This run uses the IHP SG13G2 PDK with a modified .lib file. The gates' delay, capacitance and power values were changed, so the results differ from those of the original IHP SG13G2. The other PDK files (.lef, .gds, wire RC) are unchanged.

### src/rtl/mdio_master_pkg.sv
// Shared MDIO Clause-22 frame constants, FSM state type and transmit-word builder.
package mdio_master_pkg;

  localparam logic [1:0] MDIO_ST    = 2'b01;
  localparam logic [1:0] MDIO_OP_WR = 2'b01;
  localparam logic [1:0] MDIO_OP_RD = 2'b10;

  localparam int unsigned MDIO_PRE_LEN   = 32;
  localparam int unsigned MDIO_FRAME_LEN = 64;
  localparam int unsigned MDIO_TA_BIT    = 47;
  localparam int unsigned MDIO_CMD_LAST  = 45;

  typedef enum logic [2:0] {
    ST_IDLE,
    ST_PRE,
    ST_CMD,
    ST_TA,
    ST_DATA
  } mdio_state_t;

  // ST..DATA portion of the frame; TA/DATA are don't-care on reads (bus released)
  function automatic logic [31:0] mdio_tx_word(input logic        rd,
                                               input logic [4:0]  pa,
                                               input logic [4:0]  ra,
                                               input logic [15:0] wd);
    return {MDIO_ST, (rd ? MDIO_OP_RD : MDIO_OP_WR), pa, ra, 2'b10, wd};
  endfunction

endpackage

### src/rtl/mdio_master_mdc_gen.sv
// MDC generator: divides sys_clk by 2*CLK_DIV while enabled, idles low otherwise.
module mdc_gen #(
  parameter int unsigned CLK_DIV = 25
) (
  input  logic i_clk,
  input  logic i_rst_n,
  input  logic i_enable,
  output logic o_mdc,
  output logic o_mdc_rise,
  output logic o_mdc_fall
);

  localparam int unsigned     CNT_W    = (CLK_DIV > 1) ? $clog2(CLK_DIV) : 1;
  localparam logic [CNT_W-1:0] CNT_LAST = CNT_W'(CLK_DIV - 1);

  logic [CNT_W-1:0] r_cnt;
  logic             r_mdc;
  logic             w_term;

  // Strobes mark the sys_clk edge on which mdc toggles, so callers update in lockstep
  assign w_term     = i_enable && (r_cnt == CNT_LAST);
  assign o_mdc_rise = w_term && !r_mdc;
  assign o_mdc_fall = w_term && r_mdc;
  assign o_mdc      = r_mdc;

  always_ff @(posedge i_clk) begin
    if (!i_rst_n || !i_enable) begin
      r_cnt <= '0;
      r_mdc <= 1'b0;
    end else if (w_term) begin
      r_cnt <= '0;
      r_mdc <= ~r_mdc;
    end else begin
      r_cnt <= r_cnt + CNT_W'(1);
    end
  end

endmodule

### src/rtl/mdio_master.sv
// Clause-22 MDIO master: one 64-bit read or write frame per accepted start pulse.
module mdio_master
  import mdio_master_pkg::*;
#(
  parameter int unsigned CLK_DIV = 25
) (
  input  logic        sys_clk,
  input  logic        sys_rst_n,
  input  logic        start,
  input  logic        op_rd,
  input  logic [4:0]  phy_addr,
  input  logic [4:0]  reg_addr,
  input  logic [15:0] wr_data,
  output logic        busy,
  output logic        done,
  output logic [15:0] rd_data,
  output logic        rd_err,
  output logic        mdc,
  output logic        mdio_o,
  output logic        mdio_oe,
  input  logic        mdio_i
);

  mdio_state_t r_state, w_next;

  logic [5:0]  r_bit_cnt;
  logic [31:0] r_tx_sr;
  logic [15:0] r_rx_sr;
  logic [15:0] r_rd_data;
  logic        r_op_rd, r_ta_err, r_rd_err, r_done;
  logic        w_busy, w_start_acc, w_rise, w_fall, w_last_bit;
  logic        w_oe, w_tx_bit;

  assign w_busy      = (r_state != ST_IDLE);
  assign w_start_acc = start && !w_busy;
  assign w_last_bit  = w_fall && (r_bit_cnt == 6'(MDIO_FRAME_LEN - 1));

  mdc_gen #(.CLK_DIV(CLK_DIV)) u_mdc_gen (
    .i_clk      (sys_clk),
    .i_rst_n    (sys_rst_n),
    .i_enable   (w_busy),
    .o_mdc      (mdc),
    .o_mdc_rise (w_rise),
    .o_mdc_fall (w_fall)
  );

  always_ff @(posedge sys_clk) begin
    if (!sys_rst_n) r_state <= ST_IDLE;
    else            r_state <= w_next;
  end

  always_comb begin
    w_next = r_state;
    case (r_state)
      ST_IDLE: if (w_start_acc) w_next = ST_PRE;
      ST_PRE:  if (w_fall && r_bit_cnt == 6'(MDIO_PRE_LEN - 1)) w_next = ST_CMD;
      ST_CMD:  if (w_fall && r_bit_cnt == 6'(MDIO_CMD_LAST))    w_next = ST_TA;
      ST_TA:   if (w_fall && r_bit_cnt == 6'(MDIO_TA_BIT))      w_next = ST_DATA;
      ST_DATA: if (w_last_bit)                                  w_next = ST_IDLE;
      default: w_next = ST_IDLE;
    endcase
  end

  // Reads release the bus from the first TA bit onward
  always_comb begin
    w_oe     = 1'b0;
    w_tx_bit = 1'b1;
    case (r_state)
      ST_PRE: w_oe = 1'b1;
      ST_CMD: begin
        w_oe     = 1'b1;
        w_tx_bit = r_tx_sr[31];
      end
      ST_TA, ST_DATA: begin
        w_oe     = !r_op_rd;
        w_tx_bit = r_tx_sr[31];
      end
      default: ;
    endcase
  end

  always_ff @(posedge sys_clk) begin
    if (!sys_rst_n) begin
      r_bit_cnt <= '0;
      r_tx_sr   <= '0;
      r_rx_sr   <= '0;
      r_rd_data <= '0;
      r_op_rd   <= 1'b0;
      r_ta_err  <= 1'b0;
      r_rd_err  <= 1'b0;
      r_done    <= 1'b0;
    end else begin
      r_done <= w_last_bit;
      if (w_start_acc) begin
        r_tx_sr   <= mdio_tx_word(op_rd, phy_addr, reg_addr, wr_data);
        r_op_rd   <= op_rd;
        r_bit_cnt <= '0;
        r_ta_err  <= 1'b0;
      end else if (w_busy) begin
        if (w_rise) begin
          if (r_bit_cnt == 6'(MDIO_TA_BIT)) r_ta_err <= mdio_i;
          if (r_bit_cnt > 6'(MDIO_TA_BIT))  r_rx_sr  <= {r_rx_sr[14:0], mdio_i};
        end
        if (w_fall) begin
          if (!w_last_bit)        r_bit_cnt <= r_bit_cnt + 6'd1;
          if (r_state != ST_PRE) r_tx_sr   <= {r_tx_sr[30:0], 1'b0};
          if (w_last_bit) begin
            r_rd_err <= r_op_rd ? r_ta_err : 1'b0;
            if (r_op_rd) r_rd_data <= r_rx_sr;
          end
        end
      end
    end
  end

  assign busy    = w_busy;
  assign done    = r_done;
  assign rd_data = r_rd_data;
  assign rd_err  = r_rd_err;
  assign mdio_oe = w_oe;
  assign mdio_o  = w_oe ? w_tx_bit : 1'b1;

endmodule

### config.mk
export PLATFORM = ihp-sg13g2
export DESIGN_NAME = mdio_master
export DESIGN_NICKNAME = d
export VERILOG_FILES = /design/src/rtl/mdio_master_pkg.sv /design/src/rtl/mdio_master_mdc_gen.sv /design/src/rtl/mdio_master.sv
export SDC_FILE = /design/constraint.sdc
export NUM_CORES = 1
export LEC_CHECK = 0
export CORE_AREA = 20 20 154 124
export DETAILED_ROUTE_END_ITERATION = 10
export DIE_AREA = 0 0 174 144
export DONT_BUFFER_PORTS = 1
export LIB_FILES = /design/modified/sg13g2_stdcell_typ_1p20V_25C.lib
export PLACE_DENSITY = 0.69
export SLEW_MARGIN = 20
export SYNTH_ARGS = -nofsm -noshare
export SYNTH_HDL_FRONTEND = slang
export SYNTH_SLANG_ARGS = --single-unit
### constraint.sdc
create_clock -name sys_clk -period 2.8 [get_ports sys_clk]
set_input_delay 0.14 -clock sys_clk [delete_from_list [all_inputs] [get_ports sys_clk]]
set_output_delay 0.14 -clock sys_clk [all_outputs]
set_load 0.02 [all_outputs]
### ihp-sg13g2_excerpts/config.mk
# From ihp-sg13g2/config.mk (excerpt)
# The design's config.mk overrides what is set with ?=.
export DONT_USE_CELLS += \
sg13g2_lgcp_1 \
sg13g2_sighold \
sg13g2_slgcp_1 \
sg13g2_dfrbp_2
export MIN_ROUTING_LAYER    ?= Metal2
export MAX_ROUTING_LAYER    ?= Metal5
### ihp-sg13g2_excerpts/tech.lef
# From ihp-sg13g2/lef/sg13g2_tech.lef (excerpt)
LAYER Metal2
  TYPE ROUTING ;
  DIRECTION VERTICAL ;
  PITCH 0.48 ;
  WIDTH 0.20 ;
END Metal2
LAYER Metal3
  TYPE ROUTING ;
  DIRECTION HORIZONTAL ;
  PITCH 0.42 ;
  WIDTH 0.20 ;
END Metal3
LAYER Metal4
  TYPE ROUTING ;
  DIRECTION VERTICAL ;
  PITCH 0.48 ;
  WIDTH 0.20 ;
END Metal4
LAYER Metal5
  TYPE ROUTING ;
  DIRECTION HORIZONTAL ;
  PITCH 0.42 ;
  WIDTH 0.20 ;
END Metal5
# From ihp-sg13g2/lef/sg13g2_stdcell.lef (excerpt)
SITE CoreSite
  CLASS CORE ;
  SIZE 0.48 BY 3.78 ;
END CoreSite
### ihp-sg13g2_excerpts/setRC.tcl
# From ihp-sg13g2/setRC.tcl (excerpt)
# kohm/um and pF/um, for estimates until the routed wires are extracted.
set_layer_rc -layer Metal2 -resistance 2.53519E-03 -capacitance 1.69121E-04
set_layer_rc -layer Metal3 -resistance 1.54329E-03 -capacitance 1.82832E-04
set_layer_rc -layer Metal4 -resistance 6.31424E-04 -capacitance 1.66454E-04
set_layer_rc -layer Metal5 -resistance 6.84051E-04 -capacitance 8.57431E-05
set_wire_rc -signal -resistance 2.07259E-03 -capacitance 1.73072E-04
set_wire_rc -clock -resistance 2.48603E-03 -capacitance 1.44812E-04
### ihp-sg13g2_excerpts/modified/cells.lib
/* Modified .lib (not the original IHP SG13G2 values) */
/* An excerpt, not the whole library; the values are the modified ones that the flow read. It holds,
   for a selection of cell families, the type with the most instances after synthesis (run 1). It
   also covers part of the worst setup path after synthesis (run 1). Delay tables are given for some
   arcs of that path, cut to the rows and columns near its slews and loads. Where several tables fit
   an arc's edges, the slowest sets its delay; tables that set no delay on this path are left out.
   Further tables are examples, with their first few index points only. Everything else is left out.
   */
/* /design/modified/sg13g2_stdcell_typ_1p20V_25C.lib (modified) */
library (sg13g2_stdcell_typ_1p20V_25C) {
  delay_model : table_lookup;
  capacitive_load_unit (1,pf);
  leakage_power_unit : "1pW";
  time_unit : "1ns";
  voltage_unit : "1V";
  nom_voltage : 1.2;
  power_lut_template (POWER_7x7ds1) {
    variable_1 : input_transition_time;
    variable_2 : total_output_net_capacitance;
  }
  lu_table_template (TIMING_DELAY_7x7ds1) {
    variable_1 : input_net_transition;
    variable_2 : total_output_net_capacitance;
  }
  power_lut_template (passive_POWER_7x1ds1) {
    variable_1 : input_transition_time;
  }
  cell (sg13g2_a21oi_1) {
    area : 9.072;
    cell_leakage_power : 53.8042;
    pin (Y) {
      direction : "output";
      function : "!((A1*A2)+B1)";
    }
    pin (A1) {
      direction : "input";
      capacitance : 0.00346601;
    }
    pin (A2) {
      direction : "input";
      capacitance : 0.00350691;
    }
    pin (B1) {
      direction : "input";
      capacitance : 0.00331003;
    }
  }
  cell (sg13g2_a221oi_1) {
    area : 14.5152;
    pin (Y) {
      direction : "output";
      function : "!((A1*A2)+(B1*B2)+C1)";
      timing () {
        related_pin : "A1";
        timing_sense : negative_unate;
        timing_type : combinational;
        when : "(A2 * B1 * !B2 * !C1)";
        cell_rise (TIMING_DELAY_7x7ds1) {
          index_1 ("0.0186, 0.0966");
          index_2 ("0.001, 0.0234, 0.039");
          values ( \
            "0.113197, 0.325791, 0.471616", \
            "0.143245, 0.358068, 0.504256" \
          );
        }
      }
    }
    pin (A1) {
      direction : "input";
      capacitance : 0.00341153;
    }
    pin (A2) {
      direction : "input";
      capacitance : 0.00345284;
    }
    pin (B1) {
      direction : "input";
      capacitance : 0.00336321;
    }
    pin (B2) {
      direction : "input";
      capacitance : 0.00347368;
    }
    pin (C1) {
      direction : "input";
      capacitance : 0.00328429;
    }
  }
  cell (sg13g2_and2_1) {
    area : 9.072;
    cell_leakage_power : 90.8226;
    pin (X) {
      direction : "output";
      function : "(A*B)";
      timing () {
        related_pin : "A";
        timing_sense : positive_unate;
        timing_type : combinational;
        cell_rise (TIMING_DELAY_7x7ds1) {
          index_1 ("0.0186, 0.0966, 0.174");
          index_2 ("0.001, 0.0234, 0.039");
          values ( \
            "0.0483972, 0.0986099, 0.130513", \
            "0.0718957, 0.122819, 0.154667", \
            "0.087316, 0.138842, 0.170855" \
          );
        }
      }
    }
    pin (A) {
      direction : "input";
      capacitance : 0.00272054;
    }
    pin (B) {
      direction : "input";
      capacitance : 0.00271365;
    }
  }
  cell (sg13g2_buf_1) {
    area : 7.2576;
    cell_leakage_power : 68.3965;
    pin (X) {
      direction : "output";
      function : "A";
      timing () {
        related_pin : "A";
        timing_sense : positive_unate;
        timing_type : combinational;
        cell_fall (TIMING_DELAY_7x7ds1) {
          index_1 ("0.0186, 0.0966");
          index_2 ("0.001, 0.0234");
          values ( \
            "0.0553332, 0.113286", \
            "0.0897554, 0.149243" \
          );
        }
      }
    }
    pin (A) {
      direction : "input";
      capacitance : 0.00208232;
    }
  }
  cell (sg13g2_dfrbpq_1) {
    area : 48.9888;
    cell_leakage_power : 245.048;
    pin (Q) {
      direction : "output";
      function : "IQ";
      timing () {
        related_pin : "CLK";
        timing_sense : non_unate;
        timing_type : rising_edge;
        cell_rise (TIMING_DELAY_7x7ds1) {
          index_1 ("0.0186, 0.0966");
          index_2 ("0.0234, 0.039");
          values ( \
            "0.208263, 0.24898", \
            "0.24412, 0.284946" \
          );
        }
      }
    }
    pin (CLK) {
      direction : "input";
      capacitance : 0.00235423;
      internal_power () {
        rise_power (passive_POWER_7x1ds1) {
          index_1 ("0.0186, 0.0966");
          values ( \
            "0.00850604, 0.00820859" \
          );
        }
      }
    }
    pin (D) {
      direction : "input";
      capacitance : 0.00120668;
    }
    pin (RESET_B) {
      direction : "input";
      capacitance : 0.00432366;
    }
    ff (IQ,IQN) {
      clear : "RESET_B'";
      clocked_on : "CLK";
      next_state : "D";
    }
  }
  cell (sg13g2_inv_1) {
    area : 5.4432;
    cell_leakage_power : 27.0914;
    pin (Y) {
      direction : "output";
      function : "!(A)";
      timing () {
        related_pin : "A";
        timing_sense : negative_unate;
        timing_type : combinational;
        cell_rise (TIMING_DELAY_7x7ds1) {
          index_1 ("0.0186, 0.0966, 0.174");
          index_2 ("0.001, 0.0234");
          values ( \
            "0.0166574, 0.0687665", \
            "0.0322651, 0.103177", \
            "0.040062, 0.130434" \
          );
        }
      }
    }
    pin (A) {
      direction : "input";
      capacitance : 0.00341227;
    }
  }
  cell (sg13g2_mux2_1) {
    area : 18.144;
    cell_leakage_power : 189.681;
    pin (X) {
      direction : "output";
      function : "(!S*A0)+(S*A1)";
      timing () {
        related_pin : "S";
        timing_sense : negative_unate;
        timing_type : combinational;
        when : "(A0 * !A1)";
        cell_fall (TIMING_DELAY_7x7ds1) {
          index_1 ("0.0966, 0.174, 0.3294");
          index_2 ("0.001, 0.0234");
          values ( \
            "0.180592, 0.249897", \
            "0.202929, 0.272111", \
            "0.234971, 0.304251" \
          );
        }
      }
      internal_power () {
        related_pin : "S";
        rise_power (POWER_7x7ds1) {
          index_1 ("0.0186, 0.0966");
          index_2 ("0.001, 0.0234, 0.039");
          values ( \
            "0.00717065, 0.00747132, 0.00749305", \
            "0.00709849, 0.00738392, 0.00743005" \
          );
        }
      }
    }
    pin (A0) {
      direction : "input";
      capacitance : 0.00266933;
    }
    pin (A1) {
      direction : "input";
      capacitance : 0.00276923;
    }
    pin (S) {
      direction : "input";
      capacitance : 0.0048483;
    }
  }
  cell (sg13g2_nand2_1) {
    area : 7.2576;
    cell_leakage_power : 42.2477;
    pin (Y) {
      direction : "output";
      function : "!(A*B)";
      internal_power () {
        related_pin : "B";
        rise_power (POWER_7x7ds1) {
          index_1 ("0.0186, 0.0966, 0.174");
          index_2 ("0.001, 0.0234");
          values ( \
            "0.00189897, 0.0020426", \
            "0.00175046, 0.00191008", \
            "0.00186371, 0.00185004" \
          );
        }
      }
    }
    pin (A) {
      direction : "input";
      capacitance : 0.00279935;
    }
    pin (B) {
      direction : "input";
      capacitance : 0.00288878;
    }
  }
  cell (sg13g2_nand2b_1) {
    area : 9.072;
    pin (Y) {
      direction : "output";
      function : "!(!A_N*B)";
      timing () {
        related_pin : "B";
        timing_sense : negative_unate;
        timing_type : combinational;
        cell_fall (TIMING_DELAY_7x7ds1) {
          index_1 ("0.0966, 0.174");
          index_2 ("0.001, 0.0234");
          values ( \
            "0.0532171, 0.14613", \
            "0.0656205, 0.172983" \
          );
        }
      }
    }
    pin (A_N) {
      direction : "input";
      capacitance : 0.00217491;
    }
    pin (B) {
      direction : "input";
      capacitance : 0.00293461;
    }
  }
  cell (sg13g2_nor2_1) {
    area : 7.2576;
    cell_leakage_power : 34.8279;
    pin (Y) {
      direction : "output";
      function : "!(A+B)";
      timing () {
        related_pin : "B";
        timing_sense : negative_unate;
        timing_type : combinational;
        cell_rise (TIMING_DELAY_7x7ds1) {
          index_1 ("0.0186, 0.0966");
          index_2 ("0.001, 0.0234");
          values ( \
            "0.0280005, 0.132628", \
            "0.0460715, 0.160519" \
          );
        }
      }
    }
    pin (A) {
      direction : "input";
      capacitance : 0.00285824;
    }
    pin (B) {
      direction : "input";
      capacitance : 0.00274392;
    }
  }
  cell (sg13g2_o21ai_1) {
    area : 9.072;
    cell_leakage_power : 82.316;
    pin (Y) {
      direction : "output";
      function : "!((A1+A2)*B1)";
      timing () {
        related_pin : "A1";
        timing_sense : negative_unate;
        timing_type : combinational;
        cell_rise (TIMING_DELAY_7x7ds1) {
          index_1 ("0.0186, 0.0966, 0.174");
          index_2 ("0.001, 0.0234, 0.039");
          values ( \
            "0.0461206, 0.154303, 0.228379", \
            "0.0657903, 0.176662, 0.250934", \
            "0.07858, 0.195798, 0.270341" \
          );
        }
      }
    }
    pin (A1) {
      direction : "input";
      capacitance : 0.00279839;
    }
    pin (A2) {
      direction : "input";
      capacitance : 0.0027727;
    }
    pin (B1) {
      direction : "input";
      capacitance : 0.00266399;
    }
  }
  cell (sg13g2_or2_1) {
    area : 9.072;
    cell_leakage_power : 56.2985;
    pin (X) {
      direction : "output";
      function : "(A+B)";
    }
    pin (A) {
      direction : "input";
      capacitance : 0.00251812;
    }
    pin (B) {
      direction : "input";
      capacitance : 0.00234306;
    }
  }
  cell (sg13g2_or3_1) {
    area : 12.7008;
    pin (X) {
      direction : "output";
      function : "(A+B+C)";
      timing () {
        related_pin : "A";
        timing_sense : positive_unate;
        timing_type : combinational;
        cell_fall (TIMING_DELAY_7x7ds1) {
          index_1 ("0.0186, 0.0966");
          index_2 ("0.001, 0.0234, 0.039");
          values ( \
            "0.102383, 0.16009, 0.189252", \
            "0.123179, 0.181005, 0.210443" \
          );
        }
      }
    }
    pin (A) {
      direction : "input";
      capacitance : 0.00264611;
    }
    pin (B) {
      direction : "input";
      capacitance : 0.00257818;
    }
    pin (C) {
      direction : "input";
      capacitance : 0.00245114;
    }
  }
  cell (sg13g2_tiehi) {
    area : 7.2576;
    cell_leakage_power : 26.7104;
    pin (L_HI) {
      direction : "output";
      function : "1";
    }
  }
  cell (sg13g2_xnor2_1) {
    area : 14.5152;
    cell_leakage_power : 70.1161;
    pin (Y) {
      direction : "output";
      function : "!(A^B)";
      timing () {
        related_pin : "A";
        timing_sense : non_unate;
        timing_type : combinational;
        cell_rise (TIMING_DELAY_7x7ds1) {
          index_1 ("0.0186, 0.0966");
          index_2 ("0.001, 0.0234, 0.039");
          values ( \
            "0.0342695, 0.117441, 0.174099", \
            "0.0516208, 0.137707, 0.194594" \
          );
        }
      }
    }
    pin (A) {
      direction : "input";
      capacitance : 0.00466609;
    }
    pin (B) {
      direction : "input";
      capacitance : 0.0042233;
    }
  }
}
# results with the modified .lib
Yosys cells after proc, flatten, opt, wreduce, memory -nomap -nowiden

Cells that the tools add are included.

Register bits: 83
Output and inout port bits: 22
Logic and storage cells: 80

$add $sub $neg: 2
Magnitude comparators: 1
Equality and inequality tests: 15
Multiplexer cells: 15
Bitwise operators: 4
Reduce and logical (&&, ||, !) cells: 31

Operators with widths:

| operator              | count |
|---|---|
| $mux W31              | 4 |
| $eq A6 B6 Y1 const B  | 3 |
| $mux W3               | 5 |
| $pmux W3 S5           | 1 |
| $reduce_and A3 Y1     | 4 |
| $ne A2 B2 Y1 const B  | 5 |
| $reduce_and A5 Y1     | 2 |
| $logic_and A1 B1 Y1   | 8 |
| $reduce_and A4 Y1     | 2 |
| $reduce_or A2 Y1      | 4 |
| $add A6 B1 Y6 const B | 1 |
| $eq A3 B2 Y1 const B  | 2 |
| $eq A6 B5 Y1 const B  | 1 |
| $gt A6 B6 Y1 const B  | 1 |
| $reduce_bool A2 Y1    | 3 |
| $add A5 B1 Y5 const B | 1 |
| $eq A5 B5 Y1 const B  | 1 |
| $logic_not A1 Y1      | 4 |
| $not A1 Y1            | 4 |
| $eq A3 B1 Y1 const B  | 1 |
| $eq A3 B3 Y1 const B  | 1 |
| $logic_not A3 Y1      | 1 |
| $mux W1               | 3 |
| $ne A3 B1 Y1 const B  | 1 |
| 5 further kinds       | 5 |

Depth between registers and ports, before layout

Gate-level depths: netlist (run 1).

Word-level depth: 6
Depth in mapped cells: 8
Depth with buffers taken out: 5

Cells and area by module

Synthesis (run 1) repeated with hierarchy kept, for this count alone.

Cells, all modules: 389
Area, all modules: 7,133.3 um2

By module, submodules not included:

| module      | instances | cells an instance | area an instance (um2) | seq. area each (um2) |
|---|---|---|---|---|
| mdio_master | 1         | 361               | 6,599.8                | 3,772.1 |
| mdc_gen     | 1         | 28                | 533.4                  | 293.9 |

Worst setup path before layout (run 1)

Ideal clock, no wire load.

Path type: register -> register
Start point: reg u_mdc_gen.r_mdc (netlist: u_mdc_gen.o_mdc)
End point: reg r_state[2]
Data arrival time: 0.980 ns
Data required time: 2.688 ns
Slack: 1.708 ns
Cell stages (with the launch flop): 7
Path buffers: 1
Clock period less this slack: 1.092 ns
Cell sequence: dfrbpq_1 > nand2b_1 > or3_1 > buf_1 > a221oi_1 > mux2_1 > nor2_1

Longest elaborated chain between the ends: 4
Elaborated cells on any way between the ends: 10

Ends and longest elaborated chain:

| item                                          | line                      | text |
|---|---|---|
| from (decl)                                   | mdio_master_mdc_gen.sv:17 | `logic r_mdc;` |
| from (signal assigned)                        | mdio_master_mdc_gen.sv:32 | `r_mdc <= ~r_mdc;` |
| $logic_and A1 B1 Y1 *                         | mdio_master_mdc_gen.sv:23 | `assign o_mdc_fall = w_term && r_mdc;` |
| $logic_and A1 B1 Y1, on equally long branches | n/a                       |  |
| $ne A2 B2 Y1 (no source line)                 | n/a                       |  |
| $reduce_and A5 Y1 (no source line) *          | n/a                       |  |
| to (signal assigned)                          | mdio_master.sv:49         | `else r_state <= w_next;` |
| to (decl)                                     | mdio_master.sv:24         | `mdio_state_t r_state, w_next;` |

Every way passes the cells marked *; elsewhere a longest branch is shown, timed or not.
A chain may end at the register's enable or synchronous reset.

Final worst setup path (run 1)

Start point: reg u_mdc_gen.r_mdc (netlist: u_mdc_gen.o_mdc)
End point: reg r_tx_sr[14]

Longest elaborated chain between the ends: 3

Ends and longest elaborated chain:

| item                                | line                      | text |
|---|---|---|
| $logic_and A1 B1 Y1                 | mdio_master_mdc_gen.sv:23 |  |
| $reduce_bool A2 Y1 (no source line) | n/a                       |  |
| $reduce_and A3 Y1 (no source line)  | n/a                       |  |
| to (signal assigned)                | mdio_master.sv:95         | `r_tx_sr <= mdio_tx_word(op_rd, phy_addr, reg_addr, wr_data);` |
| to (signal assigned)                | mdio_master.sv:106        | `if (r_state != ST_PRE) r_tx_sr <= {r_tx_sr[30:0], 1'b0};` |
| to (decl)                           | mdio_master.sv:27         | `logic [31:0] r_tx_sr;` |

No other way between the ends.

The excerpt's cells in the synthesized netlist (run 1)

Instances and area:

| cell type        | count | total area (um2) |
|---|---|---|
| dfrbpq_1         | 83    | 4,066.1 |
| nand2_1          | 56    | 406.4 |
| a21oi_1          | 35    | 317.5 |
| o21ai_1          | 23    | 208.7 |
| nor2_1           | 22    | 159.7 |
| and2_1           | 19    | 172.4 |
| mux2_1           | 18    | 326.6 |
| buf_1            | 12    | 87.1 |
| nand2b_1         | 7     | 63.5 |
| a221oi_1         | 5     | 72.6 |
| or2_1            | 5     | 45.4 |
| inv_1            | 5     | 27.2 |
| xnor2_1          | 4     | 58.1 |
| or3_1            | 1     | 12.7 |
| tiehi            | 1     | 7.3 |
| other types (17) | 110   | 1,171.1 |
| all cells        | 406   | 7,202.2 |

Worst setup path after synthesis (run 1), arc by arc

Ideal clock, no wire load.

Path type: register -> register
Launch clock arrival: 0.0000 ns

Arc by arc:

| cell type | pins     | transitions  | input slew (ns) | fanout | load (pF) | arc delay (ns) | output arrival (ns) |
|---|---|---|---|---|---|---|---|
| dfrbpq_1  | CLK -> Q | rise -> rise | 0.0000          | 4      | 0.0306    | 0.2184         | 0.2184 |
| nand2b_1  | B -> Y   | rise -> fall | 0.1239          | 3      | 0.0110    | 0.1011         | 0.3196 |
| or3_1     | A -> X   | fall -> fall | 0.0744          | 1      | 0.0021    | 0.1200         | 0.4396 |
| buf_1     | A -> X   | fall -> fall | 0.0244          | 6      | 0.0176    | 0.1008         | 0.5404 |
| a221oi_1  | A1 -> Y  | fall -> rise | 0.0660          | 2      | 0.0079    | 0.1974         | 0.7378 |
| mux2_1    | S -> X   | rise -> fall | 0.1771          | 1      | 0.0027    | 0.2087         | 0.9465 |
| nor2_1    | B -> Y   | fall -> rise | 0.0375          | 1      | 0.0012    | 0.0333         | 0.9799 |

Data arrival time: 0.9799 ns
Data required time: 2.6880 ns
Slack: 1.7081 ns

# results with the modified .lib
==> results.cfg, run 1 <==
[run_status]
outcome = finished with violations
violations = max-fanout violations

[detailed_routing]
routed_wl_um = 12600
wire_per_inst_um = 22.6
metal4_length_um = 478
wl_metal2_um = 6590
final_antenna_net_count = 0
route.metal3.wl_um = 5530
vias_per_cell = 5.78
via_count = 3222
drcViolationCount = 0
drt_first_iter_violations = 207
first_pass_iters = 4

[cells_and_area]
seq_area_um2 = 4070
layout.nets = 577
multi_input_area_um2 = 2830
nFillCells = 637
diodes = 0
areaGrowthSynthToFinish_pct = 21.9
drive_above_1_share = 0.0610

[hold_path]
min_to = r_state[0]$_SDFFE_PN0P_
hold_depth = 4
min_from = start
hold_path.class = primary input to flop

[power]
seqPwrFrac = 0.564
powerDensity_nw_per_um2 = 260
comb_power_share = 0.071
power.leakage_nw = 153
internal_power_mw = 1.89
vdd_drop_max_v = 0.00449
switchingPower_uw = 400
p_clk_frac = 0.366
swShare = 0.175

[synthesis]
yosysTopAreaCell = dfrbpq_1
synth-warning-count = 1
synth.distinct_cells = 32
synth_ff_type = dfrbpq_1
synth_common_cells = dfrbpq_1, nand2_1, a21oi_1
syn-cell-area_um2 = 7200
seq_area_frac_synth = 0.565
yosysMostFrequentCell = dfrbpq_1
yosysTopAreaCellShare = 0.565
synth_area_leaders = dfrbpq_1, nand2_1, mux2_1
synth_seq_cells = 83
postSynthCellCount = 406
synth.avg_cell_area_um2 = 17.7

[critical_path]
r2r_start = u_mdc_gen.o_mdc$_SDFFE_PP0P_
worst_path_max_delay_cell = nor4_1
worst_path_most_repeated_cell = buf_1
r2r_slack_ns = 1.18
critPathMaxStageDelay_ns = 0.39
crit_required_ns = 3.01
end_kind = flop
r2r_end = r_tx_sr[14]$_SDFFE_PN0P_
critPathLaunchType = flop
worst_ep_arrival_time_ns = 1.83
critical_path.cell_chain = nand2b_1 > nor4_1 > buf_1 > buf_1 > a22oi_1 > a21oi_1
worstRegToRegCells = 6
worst-setup-path-type = flop to flop
worstPathMaxFanout = 8

[sta]
finalCriticalPeriod_ns = 1.62
report.final.slew_viol_count = 0
tightest_slew_ns = 0.440
clock_skew_ns = 0.00426
period_share = 0.580
drv_fanout = 1
hold_viol_final = 0
slew_headroom = 0.824
finalSetupTns_ns = 0
timing.fmax_mhz = 616
hold_slack_ns = 0.0975
finalSetupViolCount = 0
rsz0062_at_grt = false

[cts]
numCtsBuffers = 17
postCtsSetupRepairBufs = 0
clockRootBuffer = buf_4
htree_levels = 4
clk_latency_ns = 0.34
cts_tree = built
clock_sinks = 83
cts_buffer_depth = 2
clk_pin_slew_ns = 0.03

[die]
core_area_um2 = 13100
die_h_um = 144
die_w_um = 174
rows = 26
die-area_um2 = 25100
initial_core_util = 0.549
taps = 0
ios = 53

[global_routing]
grt_usage = 0.0686
grt-ovfl-total = 0
grt_pass1_vias = 3267
grt_pass1_wl_um = 20200
antenna_found_initial = 0
grt_max_degree = 54

[placement]
place_hpwl_um = 8970
portBuffers = 0
place_congestion = 0.510

[flow_run]
drv_cap = 0
-- power groups by stage --
stage	sequential, mW	combinational (mW)	clock (mW)
floorplan	1.30	0.103	0
global placement	1.30	0.117	0
detailed placement	1.30	0.120	0
CTS	1.29	0.154	0.856
global route	1.29	0.181	0.899
finish	1.29	0.161	0.836
-- stage by stage --
step / setup slack (ns) / power (mW) / area (um^2) / utilization / std cells
after floorplan: 1.71 / 1.40 / 7800 / - / 488
after global routing: 0.998 / 2.37 / 8780 / 0.670 / 557
after detailed placement: 1.21 / 1.42 / 7730 / 0.589 / 488
after CTS: 0.891 / 2.30 / 8710 / 0.664 / 547
final: 1.18 / 2.29 / 8780 / 0.670 / 557
after global placement: 1.30 / 1.42 / 7730 / 0.589 / 488
-- cell usage in the layout (no fill, tap or decap), drive strengths merged --
cell type,n
or2,5
nand2,57
dlygate4sd3,29
tiehi,83
xor2,3
a22oi,26
a21o,1
a21oi,35
nor2b,9
nand2b,7
dfrbpq,83
nand4,7
and3,1
nand3,22
inv,5
mux2,18
nor3,15
o21ai,23
and2,19
a221oi,5
xnor2,4
nor2,23
nand3b,3
or3,1
buf,68
and4,3
nor4,2
-- worst max-delay path by stage --
| stage | slack (ns) | startpoint | depth (start not counted) | endpoint |
|---|---|---|---|---|
| after global routing | 1.0 | u_mdc_gen.o_mdc$_SDFFE_PP0P_ | 6 | r_tx_sr[24]$_SDFFE_PN0P_ |
| final | 1.18 | u_mdc_gen.o_mdc$_SDFFE_PP0P_ | 6 | r_tx_sr[14]$_SDFFE_PN0P_ |
| after detailed placement | 1.21 | u_mdc_gen.o_mdc$_SDFFE_PP0P_ | 6 | r_tx_sr[14]$_SDFFE_PN0P_ |
| after CTS | 0.89 | sys_rst_n | 6 | r_tx_sr[1]$_SDFFE_PN0P_ |
| after floorplan | 1.71 | u_mdc_gen.o_mdc$_SDFFE_PP0P_ | 6 | r_state[2]$_SDFFE_PN0P_ |
| after global placement | 1.30 | u_mdc_gen.o_mdc$_SDFFE_PP0P_ | 6 | r_tx_sr[1]$_SDFFE_PN0P_ |
-- sequential cells by signal, summed over array words and instances, names as in the netlist --
name / flops
rd_data: 16
u_mdc_gen.r_cnt: 5
rd_err: 1
r_ta_err: 1
r_rx_sr: 16
u_mdc_gen.o_mdc: 1
r_state: 3
r_bit_cnt: 6
done: 1
r_op_rd: 1
r_tx_sr: 32
-- area by class of cell --
cell class                      count  area share
Multi-Input combinational cell    289       0.322
Timing Repair Buffer               67      0.0853
Sequential cell                    83       0.463
Clock buffer                       30      0.0580
Tie cell                           83      0.0686
Inverter                            5     0.00310
-- critical path, delay by kind of cell (launching register included) --
| kind | cells | cell delay (ns) |
|---|---|---|
| buf+inv | 2 | 0.48 |
| compound gates | 2 | 0.24 |
| simple gates | 2 | 0.51 |
| flops | 1 | 0.26 |
-- repair_timing --
action | 4_1_cts | 5_1_grt
hold buffers | 29 | 0
endpoints found under the hold margin | 71 | 0
gates resized for setup | 0 | 0
-- cell families (layout without fill, tap and decap cells) --
kind of cell              Yosys count  in the layout  share of synthesized area
DFF                                83             83                      0.565
muxes                              18             18                     0.0453
buffers and inverters              33            102                     0.0418
and+or+nand+nor                   174            174                      0.209
xor gates and xnor gates            7              7                     0.0141
AOI/OAI and AO/OA                  90             90                      0.124
other                               1             83                    0.00101
-- layer usage --
layer,vias up,part of all wire,global-route usage
Metal4,0,0.038,0
Metal5,-,0,0
Metal2,1439,0.52,0.178
Metal1,1697,-,-
Metal3,86,0.44,0.105
Note: power is estimated with default switching activity, not from simulation.
==> run 2, diff against run 1 <==
--- a/config.mk
+++ b/config.mk
@@ -5,12 +5,13 @@
 export SDC_FILE = /design/constraint.sdc
 export NUM_CORES = 1
 export LEC_CHECK = 0
-export CORE_AREA = 20 20 154 124
+export ABC_AREA = 1
+export CORE_AREA = 20 20 155 125
 export DETAILED_ROUTE_END_ITERATION = 10
-export DIE_AREA = 0 0 174 144
+export DIE_AREA = 0 0 175 145
 export DONT_BUFFER_PORTS = 1
 export LIB_FILES = /design/modified/sg13g2_stdcell_typ_1p20V_25C.lib
-export PLACE_DENSITY = 0.69
+export PLACE_DENSITY = 0.72
 export SLEW_MARGIN = 20
 export SYNTH_ARGS = -nofsm -noshare
 export SYNTH_HDL_FRONTEND = slang
==> constraint.sdc (replaced) <==
create_clock -name sys_clk -period 1.3 [get_ports sys_clk]
set_input_delay 0.065 -clock sys_clk [delete_from_list [all_inputs] [get_ports sys_clk]]
set_output_delay 0.065 -clock sys_clk [all_outputs]
set_load 0.02 [all_outputs]
# results with the modified .lib
==> run 2 against run 1 <==
Against the previous run:
- the flow still finishes with violations (max-fanout violations)
- sequential cell count stayed put
- via count is 3.3% lower
- worst setup slack worse by 1.1 ns
- non-clock buffer count is 16 higher
- core utilization is 1.1 points lower
- hold slack worse by 0.077 ns
- area after synthesis is 1.9% higher
- fmax is 31% higher
- largest cell class unchanged
- highest routed layer unchanged
==> results.cfg, run 2 <==
[placement]
dp_cells = 490
place_congestion = 0.485
place_ws_ns = 0.0831
portBuffers = 0
place_hpwl_um = 8530
place_area_um2 = 7820

[run_status]
violations = max-fanout violations
outcome = finished with violations

[cts]
clk_pin_slew_ns = 0.04
cts_buffer_depth = 2
cts_tree = built
clk_latency_ns = 0.35
numCtsBuffers = 17
clockRootBuffer = buf_4
clock_sinks = 83
htree_levels = 4

[cells_and_area]
finalCoreUtilization = 0.659
layout.nets = 591
largest_reg_flops = 32
stdcell_area_um2 = 9040
areaGrowthSynthToFinish_pct = 23.2
regMostFlops = r_tx_sr
diodes = 0
nFillCells = 678
final_common_cell = tiehi
drive_above_1_share = 0.235
final_cell_mix = tiehi, dfrbpq_1, o21ai_1, inv_1, a21oi_2
final-instance-count-excl-fill = 571

[synthesis]
synth.distinct_cells = 25
synth_common_cells = dfrbpq_1, o21ai_1, inv_1
synthXorXnorAreaFrac = 0.00198
postSynthCellCount = 401
synth-warning-count = 1
synth_seq_cells = 83
yosysTopAreaCell = dfrbpq_1
synth_ff_type = dfrbpq_1
yosys.area_share.simple = 0.130
synth_comb_area_leader = compound AO/OA/AOI/OAI gates
yosysTopAreaCellShare = 0.554
synth.area.mux_share = 0
yosysMostFrequentCell = dfrbpq_1
synth-compound-area-share = 0.217
seq_area_frac_synth = 0.554
synth.avg_cell_area_um2 = 18.3
synth_area_leaders = dfrbpq_1, a21oi_2, o21ai_1
syn-cell-area_um2 = 7340

[sta]
report.final.slew_viol_count = 0
slew_headroom = 0.885
clock_skew_ns = 0.00502
finalSetupTns_ns = 0
timing.fmax_mhz = 806
drv_fanout = 1
period_share = 0.954
hold_slack_ns = 0.0200
finalSetupViolCount = 0
setup_slack_ns = 0.0599
finalCriticalPeriod_ns = 1.24
tightest_slew_ns = 0.287
hold_viol_final = 0

[power]
power.leakage_nw = 167
powerDensity_nw_per_um2 = 654
finalPower_mw = 5.91
vdd_drop_max_v = 0.00650

[critical_path]
critPathMaxStageDelay_ns = 0.40
worstRegToRegCells = 7
worst_ep_arrival_time_ns = 1.47
critical_path.cell_chain = nor3_2 > inv_1 > nor2_2 > buf_1 > o21ai_1 > dlygate4sd3_1 > nor2b_1
critPathTopFamily = buffers and inverters
crit_required_ns = 1.53
end_kind = flop
r2r_start = r_state[0]$_SDFFE_PN0P_
path_buf_inv = 3
worst-setup-path-type = flop to flop
r2r_slack_ns = 0.06
worst_path_max_delay_cell = dlygate4sd3_1
critPathLaunchType = flop
worstPathMaxFanout = 5
r2r_end = r_op_rd$_SDFFE_PN0P_

[detailed_routing]
via_count = 3117
vias_per_cell = 5.46
wire_per_inst_um = 21.7
routed_wl_um = 12400
drcViolationCount = 0
drt_first_iter_violations = 134
first_pass_iters = 4
final_antenna_net_count = 0

[flow_run]
drv_cap = 0

[die]
die_h_um = 145
ios = 53
core_area_um2 = 13700
rows = 27
initial_core_util = 0.535
die-area_um2 = 25400
die_w_um = 175
taps = 0

[hold_path]
min_from = sys_rst_n
min_to = r_rx_sr[13]$_SDFFE_PN0P_
hold_path.class = primary input to flop
hold_depth = 3

[global_routing]
grt_usage = 0.0671
grt_max_degree = 37
grt_pass1_vias = 3229
grt-ovfl-total = 0
grt_pass1_wl_um = 19700
antenna_found_initial = 0
## run 2: cell count changes in the layout (fill, tap and decap cells not counted), sizes merged, moves of 4 or more
cell / before / now
nand2: 57 / 40
inv: 5 / 45
nand4: 7 / 0
a21oi: 35 / 69
a221oi: 5 / 0
or2: 5 / 0
o21ai: 23 / 49
and2: 19 / 0
dlygate4sd3: 29 / 33
mux2: 18 / 0
nand3: 22 / 4
buf: 68 / 79
## run 2: area by class of cell
class                           instances  area (um^2)  share of cell area
Sequential cell                        83         4070               0.450
Clock buffer                           30          510              0.0564
Inverter                               45          249              0.0275
Timing Repair Buffer                   83         1040               0.115
Multi-Input combinational cell        247         2570               0.285
Tie cell                               83          602              0.0666
## run 2: worst min-delay path, delay by kind of cell
kind,cells,cell delay (ns)
AOI/OAI and AO/OA,2,0.05
buffers and inverters,1,0.21
## run 2: how the worst max path moves through the flow
stage | from | endpoint | slack, ns | cells after the start
after floorplan | r_bit_cnt[1]$_SDFFE_PP0P_ | rd_data[13]$_SDFFE_PN0P_ | 0.34 | 11
after global placement | r_state[2]$_SDFFE_PN0P_ | r_tx_sr[5]$_SDFFE_PN0P_ | 0.07 | 8
after detailed placement | r_state[2]$_SDFFE_PN0P_ | r_tx_sr[4]$_SDFFE_PN0P_ | 0.08 | 8
after CTS | r_state[1]$_SDFFE_PN0P_ | r_op_rd$_SDFFE_PN0P_ | 0.02 | 7
after global routing | u_mdc_gen.r_cnt[4]$_SDFF_PP0_ | r_tx_sr[6]$_SDFFE_PN0P_ | -0.01 | 10
final | r_state[0]$_SDFFE_PN0P_ | r_op_rd$_SDFFE_PN0P_ | 0.06 | 7
## run 2: layer usage
layer,vias to the layer above,track usage,wire (um)
Metal3,46,0.0967,5050
Metal2,1400,0.181,7110
Metal1,1671,-,-
Metal4,0,0.000708,253
Metal5,-,0,0
## run 2: cells by family (layout without fill, tap and decap cells)
| logic type | after synthesis | count (layout) |
|---|---|---|
| buffers and inverters | 70 | 158 |
| XOR/XNOR | 1 | 1 |
| AO/OA/AOI/OAI | 146 | 146 |
| other | 1 | 83 |
| flip-flops | 83 | 83 |
| AND/OR/NAND/NOR | 100 | 100 |
## run 2: report_power, final
part	total (mW)	switching, mW	internal (mW)
clock network	1.81	0.626	1.18
logic	1.08	0.623	0.457
registers	3.02	0.119	2.90
total	5.91	1.37	4.54
## run 2: what timing repair did
| item | in CTS | in global routing |
|---|---|---|
| endpoints found under the hold margin | 68 | 0 |
| hold buffers | 34 | 0 |
| setup buffers | 0 | 10 |
| endpoints found under the setup margin | 0 | 27 |
| gates resized for setup | 0 | 8 |
